[config.mk]
export PLATFORM = ihp-sg13g2
export DESIGN_NAME = pwm_level_ctrl
export DESIGN_NICKNAME = d
export VERILOG_FILES = /design/src/rtl/pwm_pkg.sv /design/src/rtl/btn_debounce.sv /design/src/rtl/pwm_level_ctrl.sv
export SDC_FILE = /design/constraint.sdc
export NUM_CORES = 1
export LEC_CHECK = 0
export ABC_AREA = 1
export BUFFER_PORTS_ARGS = -buffer_cell sg13g2_buf_2
export CAP_MARGIN = 40
export CORE_ASPECT_RATIO = 0.8
export CORE_MARGIN = 20
export CORE_UTILIZATION = 42
export CTS_CLUSTER_DIAMETER = 80
export CTS_CLUSTER_SIZE = 8
export DETAILED_ROUTE_END_ITERATION = 12
export GPL_TIMING_DRIVEN = 1
export SLEW_MARGIN = 20
export SYNTH_ARGS = -nofsm -noshare
export SYNTH_HDL_FRONTEND = slang
export SYNTH_HIERARCHICAL = 1
export SYNTH_SLANG_ARGS = --single-unit
[constraint.sdc]
create_clock -name clk -period 2.2 [get_ports clk]
set_clock_uncertainty 0.05 [all_clocks]
set_input_delay 0 -clock clk [delete_from_list [all_inputs] [get_ports clk]]
set_output_delay 0 -clock clk [all_outputs]
set_load 0.02 [all_outputs]
[src/rtl/pwm_pkg.sv]
// pwm_pkg -- shared definitions for the PWM brightness-level controller.
//   state_e      : controller FSM states (MANUAL=0, FADE_UP=1, FADE_DOWN=2)
//   LEVEL_PORT_W : width of the level port driven into the PWM datapath
//   level_w()    : internal level arithmetic width for a given level count
package pwm_pkg;

  typedef enum logic [1:0] {
    MANUAL    = 2'd0,
    FADE_UP   = 2'd1,
    FADE_DOWN = 2'd2
  } state_e;

  localparam int LEVEL_PORT_W = 3;

  // A single-level controller still needs a one-bit register.
  function automatic int level_w(input int count);
    return (count > 1) ? $clog2(count) : 1;
  endfunction

endpackage

[src/rtl/btn_debounce.sv]
// btn_debounce -- conditions one active-low push button.
//   clk   : system clock
//   rst   : asynchronous active-high reset
//   btn   : raw button, active-low, asynchronous to clk
//   press : one-cycle pulse per debounced released->pressed transition
// A 2-flop synchronizer feeds a counter that must see 2**DEBOUNCE_W
// consecutive differing samples before the debounced state flips; the
// transition is then registered once more so the pulse lands a fixed
// 2 + 2**DEBOUNCE_W + 1 cycles after the button edge.
module btn_debounce #(
  parameter int DEBOUNCE_W = 21
) (
  input  logic clk,
  input  logic rst,
  input  logic btn,
  output logic press
);

  logic                  sync_p0;
  logic                  sync_p1;
  logic                  db_p2;
  logic                  db_p3;
  logic [DEBOUNCE_W-1:0] cnt;

  always_ff @(posedge clk or posedge rst) begin
    if (rst) begin
      sync_p0 <= 1'b1;
      sync_p1 <= 1'b1;
      db_p2   <= 1'b1;
      db_p3   <= 1'b1;
      cnt     <= '0;
      press   <= 1'b0;
    end else begin
      // synchronizer
      sync_p0 <= btn;
      sync_p1 <= sync_p0;
      // debounce window: any sample that agrees with db_p2 restarts it
      if (sync_p1 != db_p2) begin
        if (cnt == '1) begin
          db_p2 <= sync_p1;
          cnt   <= '0;
        end else begin
          cnt <= cnt + DEBOUNCE_W'(1);
        end
      end else begin
        cnt <= '0;
      end
      // edge detect: falling debounced level is a press
      db_p3 <= db_p2;
      press <= db_p3 & ~db_p2;
    end
  end

endmodule

[src/rtl/pwm_level_ctrl.sv]
// pwm_level_ctrl -- brightness level controller for a PWM LED driver.
//   clk     : system clock
//   rst     : asynchronous active-high reset
//   up      : button, active-low, async: next level (wraps)
//   down    : button, active-low, async: previous level (wraps)
//   mode    : button, active-low, async: toggle auto-fade
//   level   : current brightness level, 0..LED_COUNT-1
//   fade_on : high while auto-fading
//   step    : one-cycle pulse in the cycle level shows a new value
// In MANUAL the buttons step the level directly. Mode enters a triangle
// auto-fade that moves one level every 2**FADE_W cycles; any press while
// fading drops back to MANUAL at the current level.
module pwm_level_ctrl
  import pwm_pkg::*;
#(
  parameter int LED_COUNT  = 6,
  parameter int DEBOUNCE_W = 21,
  parameter int FADE_W     = 22
) (
  input  logic                    clk,
  input  logic                    rst,
  input  logic                    up,
  input  logic                    down,
  input  logic                    mode,
  output logic [LEVEL_PORT_W-1:0] level,
  output logic                    fade_on,
  output logic                    step
);

  localparam int            LW      = level_w(LED_COUNT);
  localparam logic [LW-1:0] LVL_MAX = LW'(LED_COUNT - 1);

  function automatic logic [LW-1:0] lvl_inc(input logic [LW-1:0] l);
    return (l == LVL_MAX) ? '0 : l + LW'(1);
  endfunction

  function automatic logic [LW-1:0] lvl_dec(input logic [LW-1:0] l);
    return (l == '0) ? LVL_MAX : l - LW'(1);
  endfunction

  logic up_ev;
  logic down_ev;
  logic mode_ev;

  btn_debounce #(.DEBOUNCE_W(DEBOUNCE_W)) u_up (
    .clk   (clk),
    .rst   (rst),
    .btn   (up),
    .press (up_ev)
  );

  btn_debounce #(.DEBOUNCE_W(DEBOUNCE_W)) u_down (
    .clk   (clk),
    .rst   (rst),
    .btn   (down),
    .press (down_ev)
  );

  btn_debounce #(.DEBOUNCE_W(DEBOUNCE_W)) u_mode (
    .clk   (clk),
    .rst   (rst),
    .btn   (mode),
    .press (mode_ev)
  );

  state_e            state_p0;
  state_e            state_d;
  logic [LW-1:0]     lvl_p0;
  logic [LW-1:0]     lvl_d;
  logic [FADE_W-1:0] fade_cnt_p0;
  logic [FADE_W-1:0] fade_cnt_d;
  logic              step_p0;
  logic              step_d;
  logic              tick;
  logic              exit_ev;
  logic [LW-1:0]     lvl_up;
  logic [LW-1:0]     lvl_dn;

  assign tick    = (fade_cnt_p0 == '1);
  // up+down together cancel out, so only a lone one (or mode) leaves a fade
  assign exit_ev = mode_ev | (up_ev ^ down_ev);
  assign lvl_up  = lvl_inc(lvl_p0);
  assign lvl_dn  = lvl_dec(lvl_p0);

  always_comb begin
    state_d    = state_p0;
    lvl_d      = lvl_p0;
    fade_cnt_d = fade_cnt_p0;
    step_d     = 1'b0;
    case (state_p0)
      MANUAL: begin
        fade_cnt_d = '0;
        if (mode_ev) begin
          state_d = (lvl_p0 == LVL_MAX) ? FADE_DOWN : FADE_UP;
        end else if (up_ev && !down_ev) begin
          lvl_d  = lvl_up;
          step_d = 1'b1;
        end else if (down_ev && !up_ev) begin
          lvl_d  = lvl_dn;
          step_d = 1'b1;
        end
      end
      FADE_UP: begin
        if (exit_ev) begin
          state_d    = MANUAL;
          fade_cnt_d = '0;
        end else begin
          fade_cnt_d = fade_cnt_p0 + FADE_W'(1);
          if (tick) begin
            lvl_d  = lvl_up;
            step_d = 1'b1;
            if (lvl_up == LVL_MAX) state_d = FADE_DOWN;
          end
        end
      end
      FADE_DOWN: begin
        if (exit_ev) begin
          state_d    = MANUAL;
          fade_cnt_d = '0;
        end else begin
          fade_cnt_d = fade_cnt_p0 + FADE_W'(1);
          if (tick) begin
            lvl_d  = lvl_dn;
            step_d = 1'b1;
            if (lvl_dn == '0) state_d = FADE_UP;
          end
        end
      end
      default: begin
        state_d    = MANUAL;
        fade_cnt_d = '0;
      end
    endcase
  end

  always_ff @(posedge clk or posedge rst) begin
    if (rst) begin
      state_p0    <= MANUAL;
      lvl_p0      <= '0;
      fade_cnt_p0 <= '0;
      step_p0     <= 1'b0;
    end else begin
      state_p0    <= state_d;
      lvl_p0      <= lvl_d;
      fade_cnt_p0 <= fade_cnt_d;
      step_p0     <= step_d;
    end
  end

  assign level   = LEVEL_PORT_W'(lvl_p0);
  assign fade_on = (state_p0 != MANUAL);
  assign step    = step_p0;

endmodule

[ihp-sg13g2_excerpts/config.mk]
# Excerpt of ihp-sg13g2/config.mk
# The design's config.mk overrides what is set with ?=.
export DONT_USE_CELLS += \
sg13g2_lgcp_1 \
sg13g2_sighold \
sg13g2_slgcp_1 \
sg13g2_dfrbp_2
export CORE_MARGIN ?= 17.5
export PLACE_DENSITY ?= 0.65
export MIN_ROUTING_LAYER    ?= Metal2
export MAX_ROUTING_LAYER    ?= Metal5
[ihp-sg13g2_excerpts/tech.lef]
# Excerpt of ihp-sg13g2/lef/sg13g2_tech.lef
LAYER Metal1
  TYPE ROUTING ;
  DIRECTION HORIZONTAL ;
  PITCH 0.42 ;
  WIDTH 0.16 ;
END Metal1
LAYER Metal2
  TYPE ROUTING ;
  DIRECTION VERTICAL ;
  PITCH 0.48 ;
  WIDTH 0.20 ;
END Metal2
LAYER Metal3
  TYPE ROUTING ;
  DIRECTION HORIZONTAL ;
  PITCH 0.42 ;
  WIDTH 0.20 ;
END Metal3
LAYER Metal4
  TYPE ROUTING ;
  DIRECTION VERTICAL ;
  PITCH 0.48 ;
  WIDTH 0.20 ;
END Metal4
LAYER Metal5
  TYPE ROUTING ;
  DIRECTION HORIZONTAL ;
  PITCH 0.42 ;
  WIDTH 0.20 ;
END Metal5
# Excerpt of ihp-sg13g2/lef/sg13g2_stdcell.lef
SITE CoreSite
  CLASS CORE ;
  SIZE 0.48 BY 3.78 ;
END CoreSite
[ihp-sg13g2_excerpts/setRC.tcl]
# Excerpt of ihp-sg13g2/setRC.tcl
# Resistance in kohm and capacitance in pF, per um of wire. Final timing uses extracted values instead.
set_layer_rc -layer Metal2 -resistance 2.53519E-03 -capacitance 1.69121E-04
set_layer_rc -layer Metal3 -resistance 1.54329E-03 -capacitance 1.82832E-04
set_layer_rc -layer Metal4 -resistance 6.31424E-04 -capacitance 1.66454E-04
set_layer_rc -layer Metal5 -resistance 6.84051E-04 -capacitance 8.57431E-05
set_wire_rc -signal -resistance 2.07259E-03 -capacitance 1.73072E-04
set_wire_rc -clock -resistance 2.48603E-03 -capacitance 1.44812E-04
[ihp-sg13g2_excerpts/cells.lib]
/* Excerpt of the cell library that the flow read, with its values unchanged. It holds, for a
   selection of cell families, the type with the most total area after synthesis of the first run.
   It also covers part of the worst setup path after synthesis of the first run. Some of that path's
   arcs have their delay table, in full. Everything else is left out. */
/* ihp-sg13g2/lib/sg13g2_stdcell_typ_1p20V_25C.lib */
library (sg13g2_stdcell_typ_1p20V_25C) {
  delay_model : table_lookup;
  capacitive_load_unit (1,pf);
  leakage_power_unit : "1pW";
  time_unit : "1ns";
  voltage_unit : "1V";
  input_threshold_pct_fall : 50;
  input_threshold_pct_rise : 50;
  nom_temperature : 25;
  nom_voltage : 1.2;
  output_threshold_pct_fall : 50;
  output_threshold_pct_rise : 50;
  slew_lower_threshold_pct_fall : 20;
  slew_lower_threshold_pct_rise : 20;
  slew_upper_threshold_pct_fall : 80;
  slew_upper_threshold_pct_rise : 80;
  operating_conditions (sg13g2_stdcell_typ_1p20V_25C) {
    process : 1;
    temperature : 25;
    voltage : 1.2;
  }
  lu_table_template (TIMING_DELAY_7x7ds1) {
    variable_1 : input_net_transition;
    variable_2 : total_output_net_capacitance;
  }
  cell (sg13g2_dfrbpq_1) {
    area : 48.9888;
    cell_leakage_power : 510.516;
    pin (Q) {
      direction : "output";
      function : "IQ";
      timing () {
        related_pin : "CLK";
        timing_sense : non_unate;
        timing_type : rising_edge;
        cell_rise (TIMING_DELAY_7x7ds1) {
          index_1 ("0.0186, 0.0966, 0.174, 0.3294, 0.6408, 1.263, 2.5074");
          index_2 ("0.001, 0.0234, 0.039, 0.0648, 0.108, 0.18, 0.3");
          values ( \
            "0.156312, 0.221556, 0.264872, 0.336742, 0.456284, 0.655461, 0.98727", \
            "0.193883, 0.259702, 0.303134, 0.374646, 0.494267, 0.693571, 1.02603", \
            "0.219552, 0.28525, 0.328671, 0.400172, 0.519756, 0.718981, 1.05283", \
            "0.258003, 0.323679, 0.367198, 0.438686, 0.558207, 0.75734, 1.0894", \
            "0.313349, 0.378983, 0.422406, 0.494019, 0.613563, 0.812697, 1.14462", \
            "0.389671, 0.455303, 0.498808, 0.570266, 0.689911, 0.889149, 1.22102", \
            "0.492522, 0.55849, 0.601935, 0.673454, 0.793027, 0.992345, 1.32417" \
          );
        }
      }
    }
    pin (CLK) {
      direction : "input";
      capacitance : 0.00276968;
    }
    pin (D) {
      direction : "input";
      capacitance : 0.00141962;
    }
    pin (RESET_B) {
      direction : "input";
      capacitance : 0.00508666;
    }
    ff (IQ,IQN) {
      clear : "RESET_B'";
      clocked_on : "CLK";
      next_state : "D";
    }
  }
  cell (sg13g2_inv_1) {
    area : 5.4432;
    cell_leakage_power : 63.0032;
    pin (Y) {
      direction : "output";
      function : "!(A)";
    }
    pin (A) {
      direction : "input";
      capacitance : 0.00286745;
    }
  }
  cell (sg13g2_nand4_1) {
    area : 10.8864;
    pin (Y) {
      direction : "output";
      function : "!(A*B*C*D)";
      timing () {
        related_pin : "A";
        timing_sense : negative_unate;
        timing_type : combinational;
        cell_fall (TIMING_DELAY_7x7ds1) {
          index_1 ("0.0186, 0.0966, 0.174, 0.3294, 0.6408, 1.263, 2.5074");
          index_2 ("0.001, 0.0234, 0.039, 0.0648, 0.108, 0.18, 0.3");
          values ( \
            "0.0571422, 0.23621, 0.358715, 0.560983, 0.899797, 1.46363, 2.40448", \
            "0.0832838, 0.269501, 0.392465, 0.595222, 0.934148, 1.49842, 2.43911", \
            "0.101703, 0.302745, 0.426483, 0.629321, 0.968394, 1.53301, 2.47339", \
            "0.128065, 0.362824, 0.492718, 0.69756, 1.03638, 1.60097, 2.54196", \
            "0.166688, 0.458366, 0.607765, 0.829731, 1.17673, 1.74079, 2.68016", \
            "0.222943, 0.598115, 0.783269, 1.04512, 1.43144, 2.02012, 2.9652", \
            "0.306275, 0.798252, 1.03454, 1.36326, 1.83016, 2.50546, 3.51282" \
          );
        }
      }
    }
    pin (A) {
      direction : "input";
      capacitance : 0.00287103;
    }
    pin (B) {
      direction : "input";
      capacitance : 0.00301034;
    }
    pin (C) {
      direction : "input";
      capacitance : 0.00302907;
    }
    pin (D) {
      direction : "input";
      capacitance : 0.00299934;
    }
  }
  cell (sg13g2_nor2_1) {
    area : 7.2576;
    cell_leakage_power : 82.9235;
    pin (Y) {
      direction : "output";
      function : "!(A+B)";
    }
    pin (A) {
      direction : "input";
      capacitance : 0.00304068;
    }
    pin (B) {
      direction : "input";
      capacitance : 0.00291906;
    }
  }
  cell (sg13g2_nor3_2) {
    area : 16.3296;
    pin (Y) {
      direction : "output";
      function : "!(A+B+C)";
      timing () {
        related_pin : "C";
        timing_sense : negative_unate;
        timing_type : combinational;
        cell_rise (TIMING_DELAY_7x7ds1) {
          index_1 ("0.0186, 0.0966, 0.174, 0.3294, 0.6408, 1.263, 2.5074");
          index_2 ("0.001, 0.0468, 0.078, 0.1296, 0.216, 0.36, 0.6");
          values ( \
            "0.0462979, 0.253526, 0.390759, 0.617562, 0.997037, 1.62928, 2.68308", \
            "0.0695274, 0.282839, 0.420789, 0.648393, 1.02916, 1.66096, 2.71514", \
            "0.0837911, 0.313448, 0.451341, 0.678827, 1.05892, 1.69223, 2.74592", \
            "0.103388, 0.372808, 0.514885, 0.74282, 1.1224, 1.75539, 2.80949", \
            "0.131708, 0.469908, 0.631673, 0.872589, 1.25616, 1.88833, 2.94145", \
            "0.171893, 0.606864, 0.806901, 1.08925, 1.50625, 2.1514, 3.20189", \
            "0.229713, 0.794729, 1.05377, 1.40776, 1.91268, 2.63493, 3.73142" \
          );
        }
      }
    }
    pin (A) {
      direction : "input";
      capacitance : 0.00575969;
    }
    pin (B) {
      direction : "input";
      capacitance : 0.0057518;
    }
    pin (C) {
      direction : "input";
      capacitance : 0.00557185;
    }
  }
}
== Cells and area after synthesis of the first run, for the excerpt's cell types ==
{| class="wikitable"
|+ Instances and area
! library cell !! count !! area of all instances (um^2)
|-
| dfrbpq_1 || 106 || 5192.8
|-
| nor2_1 || 103 || 747.5
|-
| inv_1 || 98 || 533.4
|-
| nor3_2 || 16 || 261.3
|-
| nand4_1 || 16 || 174.2
|-
| other types (13) || 184 || 1625.7
|-
| total || 523 || 8534.9
|}

== Cell delays on the worst setup path before layout of the first run ==
OpenSTA, ideal clock, no wires.

* Path type: register to register
* Launch clock arrival: 0.0000 ns

{| class="wikitable"
|+ Arcs
! library cell !! timing arc !! transitions !! slew at the input (ns) !! output load (pF) !! cell delay (ns)
|-
| dfrbpq_1 || CLK -> Q || rise -> rise || 0.0000 || 0.0120 || 0.1792
|-
| nand2_2 || B -> Y || rise -> fall || 0.0592 || 0.0111 || 0.0693
|-
| nor3_2 || C -> Y || fall -> rise || 0.0495 || 0.0118 || 0.1049
|-
| nand4_1 || A -> Y || rise -> fall || 0.1129 || 0.0111 || 0.1722
|-
| nor3_2 || C -> Y || fall -> rise || 0.1647 || 0.0118 || 0.1359
|-
| nand4_1 || A -> Y || rise -> fall || 0.1287 || 0.0111 || 0.1773
|-
| nor3_2 || C -> Y || fall -> rise || 0.1670 || 0.0118 || 0.1365
|-
| nand4_1 || A -> Y || rise -> fall || 0.1290 || 0.0111 || 0.1774
|-
| nor3_2 || C -> Y || fall -> rise || 0.1670 || 0.0118 || 0.1365
|-
| nand4_1 || A -> Y || rise -> fall || 0.1290 || 0.0110 || 0.1769
|-
| nand2_2 || A -> Y || fall -> rise || 0.1664 || 0.0144 || 0.0801
|-
| nand2_2 || A -> Y || rise -> fall || 0.0651 || 0.0114 || 0.0658
|-
| nand2_1 || A -> Y || fall -> rise || 0.0640 || 0.0029 || 0.0416
|-
| nand2_1 || A -> Y || rise -> fall || 0.0456 || 0.0014 || 0.0400
|}

* Arrival time: 1.6935 ns
* Data required time: 2.0299 ns
* Slack: 0.3364 ns

==> flow_summary.ini, run 1 <==
[routing]
viasPerCell = 5.80
vias = 3472
wl_per_cell_um = 18.4
dr.pass1.iters = 6
drtIter0Drc = 134
drt-total-wl_mm = 11.1
ant_nets = 0
drc = 0

[cells_and_area]
final_cell_count_no_fill = 599
drive_above_1_share_pct = 10.9
nets = 600
area_delta_synth_final_pct = 14.6
n_antenna_cell = 0
seq_area_um2 = 5200
final_area_um2 = 9780
multi_input_area_um2 = 2790
fillCellCount = 1135

[hold_path]
hold_depth = 3
worstHoldEndpoint = u_mode/sync_p0$_DFF_PP1_
min_path_type = in2reg
worstHoldStart = mode

[floorplan]
start_util_pct = 43.1
tap_cells = 0
row_count = 33
fp.dieArea_um2 = 33400
core_region_area_um2 = 19800
io_pins = 10
die-height_um = 168
die_w_um = 199

[clocking]
cts.path.max_buffers = 2
clk_pin_slew_ns = 0.03
clock_latency_ns = 0.30
cts_tree = built
htreeDepth = 4
cts-root-buf = buf_8
clkSinkCount = 106
cts_inserted_buffers = 17

[synthesis]
ys_types = 18
yosysTopAreaCell = dfrbpq_1
netlist_area_um2 = 8530
yosysSeqAreaShare_pct = 60.8
yosys_warnings = 6
synthSimpleGateAreaFrac_pct = 30.3
syn_inst = 523
syn_nets = 528
synth_mux_area_share_pct = 0
synth_compound_area_share_pct = 1.53
yosysMostFrequentCell = dfrbpq_1
synth_seq_cells = 106
synth_top_area_share_pct = 60.8
synthTopCellsByCount = 106 x dfrbpq_1, 103 x nor2_1, 98 x inv_1, 76 x nor3_1, 55 x nand2_1
synth_comb_area_leader = simple AND/OR/NAND/NOR gates
yosys_most_used_dff = dfrbpq_1
synth_xor_area_share_pct = 0.680
synthTopCellsByArea = dfrbpq_1 61%, nor2_1 8.8%, nor3_1 8.1%
avgSynthCellArea_um2 = 16.3

[setup_path]
r2r_setup_slack_ns = 0.05
crit_type = reg2reg
r2r-start = fade_cnt_p0[1]$_DFF_PP0_
r2r_cells = 17
r2r-end = state_p0[0]$_DFFE_PP0P_
critPathRequiredTime_ns = 2.33
crit_arrival_ns = 2.28
cp_max_fo = 4
startpoint_type = flop
worstSetupEndpointType = flop

[sta]
final.period_utilization_pct = 97.9
hold_viol_final = 0
fanout_violations = 1
rsz0062_at_grt = true
fmax_mhz = 464
worst_slew_pin_slew_ns = 0.232
relSlewSlack_pct = 90.8
hold_slack_ns = 0.113
setup_viol_count_final = 0
final.min_clock_period_ns = 2.15
slew_viol_final = 0

[pwr]
power_mw = 4.32
p_leak_nw = 674
p_per_area_nw_per_um2 = 442
ir_worst_vdd_mv = 14.5

[global_routing]
grt_pass1_vias = 3392
grtUsageTotal_pct = 4.59
grt_pass1_wl_mm = 18.4
antenna_found_initial = 0
gr-total-overflow = 0
grt_max_degree = 17

[placement]
post_dp_cell_area_um2 = 8730
routabilityCongestion = 0.460
portBuffers = 9
dpl.cell_count = 548
place_hpwl_mm = 7.81

[run]
drv_cap = 0

[status]
status = complete, but fails checks
failed_checks = fanout limit
## metrics by stage
step           TNS [ns]  util (%)  setup slack, ns
3_5_place_dp          0      44.1           0.0116
6_report              0      49.3           0.0453
3_3_place_gp          0      44.1            0.186
2_1_floorplan         0         -            0.336
5_1_grt          -0.599      49.3           -0.136
4_1_cts               0      48.3           0.0106
## report_power, final
group	internal [mW]	total (mW)	switching, mW
clock network	1.10	1.64	0.540
registers	2.62	2.63	0.00592
logic	0.0170	0.0604	0.0433
total	3.73	4.32	0.589
## worst max-delay path, stage by stage (launching register included)
cell	delay, ns
dfrbpq_2	0.19
nand2_2	0.07
nor3_2	0.13
nand4_1	0.13
buf_2	0.12
nor3_2	0.14
nand4_1	0.13
buf_2	0.12
nor3_2	0.14
nand4_1	0.12
buf_2	0.11
nor3_2	0.12
nand4_1	0.16
buf_1	0.11
nand2_2	0.05
nand2_2	0.06
nand2_1	0.05
nand2_1	0.04
## layout make-up
type,count,area share (%)
inverter,98,5.45
sequential,106,53.1
clock inverter,6,0.334
timing repair buffer,58,4.92
multi-input combinational,314,28.5
clock buffer,17,7.66
## per-layer routing
metal,GRT usage [%],routed length [um]
Metal2,11.3,6070
Metal3,7.44,4800
Metal4,0,183
Metal5,0,0
## worst max-delay path by stage
stage	cells after the start	start	end	slack, ns
5_1_grt	17	fade_cnt_p0[0]$_DFF_PP0_	state_p0[0]$_DFFE_PP0P_	-0.14
2_1_floorplan	13	fade_cnt_p0[0]$_DFF_PP0_	level[2]$_DFFE_PP0P_	0.34
3_5_place_dp	13	fade_cnt_p0[0]$_DFF_PP0_	level[2]$_DFFE_PP0P_	0.01
6_report	17	fade_cnt_p0[1]$_DFF_PP0_	state_p0[0]$_DFFE_PP0P_	0.05
4_1_cts	13	fade_cnt_p0[0]$_DFF_PP0_	level[2]$_DFFE_PP0P_	0.01
3_3_place_gp	13	fade_cnt_p0[0]$_DFF_PP0_	level[2]$_DFFE_PP0P_	0.19
## state kept, by name, summed over array words and instances (netlist names)
name,count
fade_cnt_p0,22
level,3
state_p0,2
step,1
u_down/cnt,21
u_down/db_p2,1
u_down/db_p3,1
u_down/press,1
u_down/sync_p0,1
u_down/sync_p1,1
u_mode/cnt,21
u_mode/db_p2,1
u_mode/db_p3,1
u_mode/press,1
u_mode/sync_p0,1
u_mode/sync_p1,1
u_up/cnt,21
u_up/db_p2,1
u_up/db_p3,1
u_up/press,1
u_up/sync_p0,1
u_up/sync_p1,1
## repair_timing
action,in CTS,in global routing
hold endpoints to repair,10,0
setup endpoints to repair,0,16
setup buffers,0,24
gates resized for setup,0,6
hold buffers,4,0
## cell families (layout without fill, tap and decap cells)
kind of cell / Yosys count / after routing
flops: 106 / 106
xor+xnor: 4 / 4
buf+inv: 103 / 179
simple gates: 296 / 296
compound gates: 14 / 14
## placed cells by master (no fill, tap or decap)
master         instances
xor2_1                 3
buf_8                  1
nand4_1               16
nor2_1               103
nor3_1                76
nand2b_2               3
buf_16                16
nor3_2                16
a21oi_1                2
nor2b_1                9
nand2_1               51
inv_1                104
buf_2                 13
nand2_2               11
o21ai_1               11
a21o_1                 1
nand3_1                8
dfrbpq_2               2
nor2b_2                3
buf_1                 41
dlygate4sd3_1          4
dfrbpq_1             104
xnor2_1                1
Note: power is estimated with default switching activity, not from simulation.
==> inputs of run 2 (changes only) <==
--- a/config.mk
+++ b/config.mk
@@ -15,6 +15,7 @@
 export CTS_CLUSTER_SIZE = 8
 export DETAILED_ROUTE_END_ITERATION = 12
 export GPL_TIMING_DRIVEN = 1
+export PLACE_DENSITY = 0.59
 export SLEW_MARGIN = 20
 export SYNTH_ARGS = -nofsm -noshare
 export SYNTH_HDL_FRONTEND = slang
==> constraint.sdc (replaced) <==
create_clock -name clk -period 2.6 [get_ports clk]
set_clock_uncertainty 0.05 [all_clocks]
set_input_delay 0 -clock clk [delete_from_list [all_inputs] [get_ports clk]]
set_output_delay 0 -clock clk [all_outputs]
set_load 0.02 [all_outputs]
==> run 2 against run 1 <==
Net effect:
- the flow still finishes with violations (fanout limit)
- power is 15% lower
- final area fell by 1.9%
- sequential power is 16% lower
- cell count down 3.7%
- routed wire length grew 0.62%
- critical path type unchanged
- critical endpoint is now level[0]$_DFFE_PP0P_
- largest cell class unchanged
- largest power group unchanged
- highest routed layer unchanged
==> flow_summary.ini, run 2 (synthesis gave the netlist of run 1 again) <==
[clocking]
cts.path.max_buffers = 2
cts_inserted_buffers = 17
cts-root-buf = buf_8
cts_resized = 0
clk_pin_slew_ns = 0.03
cts_tree = built
htreeDepth = 4
clock_latency_ns = 0.29
clkSinkCount = 106
cts_setup_buffers = 0
hold_buffers = 4

[sta]
finalSetupTns_ns = 0
worst_slew_pin_slew_ns = 0.233
slew_viol_final = 0
hold_viol_final = 0
relSlewSlack_pct = 90.7
fanout_violations = 1
final.period_utilization_pct = 83.9
fmax_mhz = 458
final.min_clock_period_ns = 2.18
setup_viol_count_final = 0
rsz0062_at_grt = false

[placement]
place_hpwl_mm = 8.23
routabilityCongestion = 0.457
portBuffers = 9

[pwr]
p_leak_nw = 689
power_mw = 3.66
clkPwrFrac_pct = 37.9
pwr-share-seq_pct = 60.7
comb_power_share_pct = 1.4
power.switching_uw = 502
sw_frac_of_total_pct = 13.7
p_int_mw = 3.16
p_per_area_nw_per_um2 = 382
ir_worst_vdd_mv = 3.80

[cells_and_area]
final_cell_mix = 106 x dfrbpq_1, 104 x inv_1, 103 x nor2_1
drive_above_1_share_pct = 9.53
fillCellCount = 1128
area_delta_synth_final_pct = 12.4
largest_reg_flops = 22
n_antenna_cell = 0
nets = 578
final_common_cell = dfrbpq_1
largest_register = fade_cnt_p0

[floorplan]
fp.dieArea_um2 = 33400
row_count = 33
die-height_um = 168
die_w_um = 199
start_util_pct = 43.1
tap_cells = 0
io_pins = 10
core_region_area_um2 = 19800

[setup_path]
cp_max_fo = 4
critPathRequiredTime_ns = 2.73
critical_path_buf_inv_count = 0
crit_family = simple AND/OR/NAND/NOR gates
crit_type = reg2reg
crit_arrival_ns = 2.31
cpMaxStageDelayCell = nand4_1
crit_chain = nand2_2 > nor3_2 > nand4_1 > nor3_2 > nand4_1 > nor3_2 > nand4_1 > nor3_2 > nand4_1 > nand2_2 > nand2_2 > nand2_1 > nand2_1
worstSetupEndpointType = flop
critPathMaxStageDelay_ns = 0.22
startpoint_type = flop

[status]
failed_checks = fanout limit
status = complete, but fails checks

[global_routing]
metal2_usage_pct = 12.0
grtUsageTotal_pct = 4.90
use_metal4_pct = 0
busiest_layer = Metal2
grt_pass1_vias = 3519
gr-total-overflow = 0
grt_max_degree = 17
grt_pass1_wl_mm = 19.6
antenna_found_initial = 0
grt_util_metal3_pct = 8.01

[hold_path]
min_path_type = in2reg

[routing]
ant_nets = 0
drt-total-wl_mm = 11.1
wl_per_cell_um = 19.3
drc = 0
drtIter0Drc = 104
vias = 3319
dr.pass1.iters = 4
viasPerCell = 5.75

[run]
drv_cap = 0
run 2: cell types whose count changed in the layout (fill, tap and decap cells not counted), sizes merged:
cell  delta
buf     -22
run 2: power groups by stage:
| stage | sequential [mW] | combinational (mW) | clock, mW |
|---|---|---|---|
| finish | 2.22 | 0.0522 | 1.39 |
| detailed placement | 2.24 | 0.0502 | 0 |
| global placement | 2.24 | 0.0482 | 0 |
| floorplan | 2.24 | 0.0309 | 0 |
| global route | 2.22 | 0.0602 | 1.46 |
| CTS | 2.22 | 0.0543 | 1.42 |
run 2: area by class of cell:
| type | instances | area [um^2] | share of cell area (%) |
|---|---|---|---|
| Timing Repair Buffer | 36 | 314 | 3.27 |
| Clock inverter | 6 | 32.7 | 0.340 |
| Clock buffer | 17 | 749 | 7.81 |
| Inverter | 98 | 533 | 5.56 |
| Sequential cell | 106 | 5190 | 54.1 |
| Multi-Input combinational cell | 314 | 2770 | 28.9 |
run 2: worst paths after layout:
check	to	cells after the start	slack, ns	from
hold reg to reg	u_up/sync_p1$_DFF_PP1_	0	0.14	u_up/sync_p0$_DFF_PP1_
max in group asynchronous	u_mode/cnt[12]$_DFF_PP0_	5	1.58	rst
setup reg to reg	level[0]$_DFFE_PP0P_	13	0.42	fade_cnt_p0[0]$_DFF_PP0_
min in group asynchronous	fade_cnt_p0[15]$_DFF_PP0_	3	0.29	rst
hold / removal	u_up/sync_p0$_DFF_PP1_	3	0.13	up
setup / recovery	level[0]$_DFFE_PP0P_	13	0.42	fade_cnt_p0[0]$_DFF_PP0_
run 2: worst min-delay path: stages:
cell and delay, ns:
dlygate4sd3_1 0.34, buf_2 0.07, inv_1 0.02
run 2: metrics by stage:
| stage | instance area [um^2] | hold WS, ns | utilization, % | std cells | worst slack (ns) |
|---|---|---|---|---|---|
| finish | 9590 | 0.125 | 48.4 | 577 | 0.417 |
| global route | 9590 | 0.0970 | 48.4 | 577 | 0.113 |
| CTS | 9590 | 0.102 | 48.4 | 577 | 0.416 |
| detailed placement | 8750 | 0.0633 | 44.1 | 550 | 0.425 |
| global placement | 8750 | 0.0614 | 44.1 | 550 | 0.544 |
| floorplan | 8530 | 0.000838 | - | 523 | 0.736 |
run 2: metal layers:
metal	routed length [um]	vias up	part of all wire [%]
Metal1	-	1841	-
Metal2	6060	1452	55
Metal3	4940	26	44
Metal4	118	0	1.1
Metal5	0	-	0
==> inputs of run 3 (changes only) <==
--- a/config.mk
+++ b/config.mk
@@ -5,7 +5,7 @@
 export SDC_FILE = /design/constraint.sdc
 export NUM_CORES = 1
 export LEC_CHECK = 0
-export ABC_AREA = 1
+export ABC_AREA = 0
 export BUFFER_PORTS_ARGS = -buffer_cell sg13g2_buf_2
 export CAP_MARGIN = 40
 export CORE_ASPECT_RATIO = 0.8
@@ -15,7 +15,7 @@
 export CTS_CLUSTER_SIZE = 8
 export DETAILED_ROUTE_END_ITERATION = 12
 export GPL_TIMING_DRIVEN = 1
-export PLACE_DENSITY = 0.59
+export PLACE_DENSITY = 0.58
 export SLEW_MARGIN = 20
 export SYNTH_ARGS = -nofsm -noshare
 export SYNTH_HDL_FRONTEND = slang
==> constraint.sdc (replaced) <==
create_clock -name clk -period 2.05 [get_ports clk]
set_clock_uncertainty 0.05 [all_clocks]
set_input_delay 0 -clock clk [delete_from_list [all_inputs] [get_ports clk]]
set_output_delay 0 -clock clk [all_outputs]
set_load 0.02 [all_outputs]
==> run 3 against run 2 <==
Net effect:
- the run still ends with fanout limit unresolved
- routed wire length is 18% higher
- cell count up 1.0%
- via count increased by 13%
- clock power rose by 27%
- sequential share of layout area down 4.9 points
- non-clock buffer count rose by 11
- synthesized cell count rose by 2.5%
- count of clock-buffer cells in the layout stayed put
- worst hold slack worse by 0.0068 ns
- maximum frequency is 34% higher
- flip-flop and latch count unchanged
- register-to-register slack barely moved
==> flow_summary.ini, run 3 <==
[sta]
fmax_mhz = 615
relSlewSlack_pct = 79.9
worst_slew_pin_slew_ns = 0.503
finalSetupTns_ns = 0
rsz0062_at_grt = false
slew_viol_final = 0
setup_viol_count_final = 0
final.min_clock_period_ns = 1.63
hold_viol_final = 0
fanout_violations = 1
final.period_utilization_pct = 79.4

[placement]
place_hpwl_mm = 9.38
routabilityCongestion = 0.463
portBuffers = 9

[synthesis]
yosysTopAreaCell = dfrbpq_1
yosysMostFrequentCell = dfrbpq_1
synthTopCellsByCount = 106 x dfrbpq_1, 68 x nor2_1, 38 x nand4_1, 35 x inv_1, 34 x xnor2_1
synthTopCellsByArea = dfrbpq_1 54%, nor2_1 5.1%, xnor2_1 5.1%
ys_types = 29
avgSynthCellArea_um2 = 17.9
yosys_most_used_dff = dfrbpq_1
syn_inst = 536
synth_top_area_share_pct = 54.2
yosysSeqAreaShare_pct = 54.2
syn_nets = 541
yosys_warnings = 6
netlist_area_um2 = 9590
synth_seq_cells = 106

[floorplan]
tap_cells = 0
row_count = 35
die-height_um = 175
core_region_area_um2 = 22300
fp.dieArea_um2 = 36600
die_w_um = 209
start_util_pct = 43.0
io_pins = 10

[setup_path]
startpoint_type = flop
worstSetupEndpointType = flop
cpMaxStageDelayCell = a221oi_1
crit_arrival_ns = 1.76
crit_family = simple AND/OR/NAND/NOR gates
crit_chain = nand4_1 > nor3_2 > nand3_1 > a221oi_1 > mux2_1
critPathMaxStageDelay_ns = 0.27
critical_path_buf_inv_count = 0
cp_max_fo = 6
crit_type = reg2reg
critPathRequiredTime_ns = 2.18

[routing]
metal2_length_mm = 7.12
dr.pass1.iters = 4
drc = 0
wl_metal3_mm = 5.88
vias = 3763
wl_per_cell_um = 22.5
viasPerCell = 6.45
wl_metal4_um = 128
drt-total-wl_mm = 13.1
drtIter0Drc = 170
ant_nets = 0

[clocking]
clkSinkCount = 106
clock_latency_ns = 0.30
cts-root-buf = buf_8
cts_setup_buffers = 0
cts_resized = 0
cts_tree = built
clk_pin_slew_ns = 0.03
cts.path.max_buffers = 2
htreeDepth = 4
cts_inserted_buffers = 17

[cells_and_area]
area_delta_synth_final_pct = 10.1
drive_above_1_share_pct = 6.35
final_util_pct = 47.4
largest_reg_flops = 22
n_antenna_cell = 0
final_common_cell = dfrbpq_1
nets = 584
fillCellCount = 1231
final_cell_mix = 106 x dfrbpq_1, 68 x nor2_1, 41 x inv_1
largest_register = fade_cnt_p0

[hold_path]
min_path_type = in2reg

[pwr]
p_leak_nw = 793
p_per_area_nw_per_um2 = 441
ir_worst_vdd_mv = 6.38

[global_routing]
grt_pass1_vias = 3897
antenna_found_initial = 0
grt_pass1_wl_mm = 22.4
grtUsageTotal_pct = 5.08
grt_max_degree = 17
gr-total-overflow = 0

[run]
drv_cap = 0

[status]
status = complete, but fails checks
failed_checks = fanout limit
## run 3: changes by cell type after synthesis, moves of 13 or more
cell,before,now
xnor2_1,1,34
xor2_1,3,31
a21oi_1,2,24
nand4_1,16,38
nor4_1,0,14
and4_1,0,15
nand3_1,8,27
nor3_1,76,7
inv_1,98,35
nand2_1,55,29
nor2_1,103,68
o21ai_1,11,24
## run 3: path summary, 6_finish.rpt
kind / cells past startpoint / slack [ns] / to / startpoint
worst max register to register: 5 / 0.42 / state_p0[0]$_DFFE_PP0P_ / fade_cnt_p0[0]$_DFF_PP0_
worst min register to register: 0 / 0.14 / u_down/sync_p1$_DFF_PP1_ / u_down/sync_p0$_DFF_PP1_
max in group asynchronous: 5 / 1.03 / u_down/cnt[8]$_DFF_PP0_ / rst
min in group asynchronous: 3 / 0.38 / u_down/cnt[9]$_DFF_PP0_ / rst
worst max-delay path: 5 / 0.42 / state_p0[0]$_DFFE_PP0P_ / fade_cnt_p0[0]$_DFF_PP0_
worst min-delay path: 3 / 0.12 / u_mode/sync_p0$_DFF_PP1_ / mode
## run 3: kinds of logic after synthesis
group,Yosys count,share of synthesized area (%)
compound gates,63,6.57
xor+xnor,65,9.84
buf+inv,58,4.18
flops,106,54.2
mux,5,0.946
simple gates,239,24.3
## run 3: where the power goes
part / internal [mW] / switching (mW)
Combinational: 0.0209 / 0.0450
Sequential: 2.82 / 0.0130
Clock: 1.18 / 0.582
## run 3: cell type report
type | count | area, um^2 | share of cell area (%)
clock buffer | 17 | 749 | 7.10
timing repair buffer | 47 | 394 | 3.73
clock inverter | 6 | 32.7 | 0.309
multi-input combinational | 372 | 4000 | 37.9
sequential | 106 | 5190 | 49.2
inverter | 35 | 191 | 1.81
## run 3: through the flow
step | hold slack [ns] | std cells | total power, mW | area, um^2 | setup slack (ns)
floorplan | 0.000838 | 536 | 2.89 | 9590 | 0.634
global placement | 0.0586 | 556 | 2.91 | 9710 | 0.494
detailed placement | 0.0599 | 556 | 2.92 | 9710 | 0.430
CTS | 0.0968 | 583 | 4.69 | 10600 | 0.419
global route | 0.0964 | 583 | 4.77 | 10600 | 0.263
finish | 0.118 | 583 | 4.65 | 10600 | 0.423
## run 3: tightest hold or removal path, delay by kind of cell
family   cells  cell delay, ns
buf+inv      3            0.43
## run 3: per-layer routing
metal / global-route usage (%) / share of wire [%] / up-vias
Metal4: 0 / 0.98 / 0
Metal1: - / - / 2040
Metal2: 12.4 / 54 / 1704
Metal3: 8.38 / 45 / 19
Metal5: 0 / 0 / -
## run 3: timing repair
item                       in CTS  in global routing
hold endpoints to repair        7                  0
setup endpoints to repair       0                  0
hold buffers                    4                  0
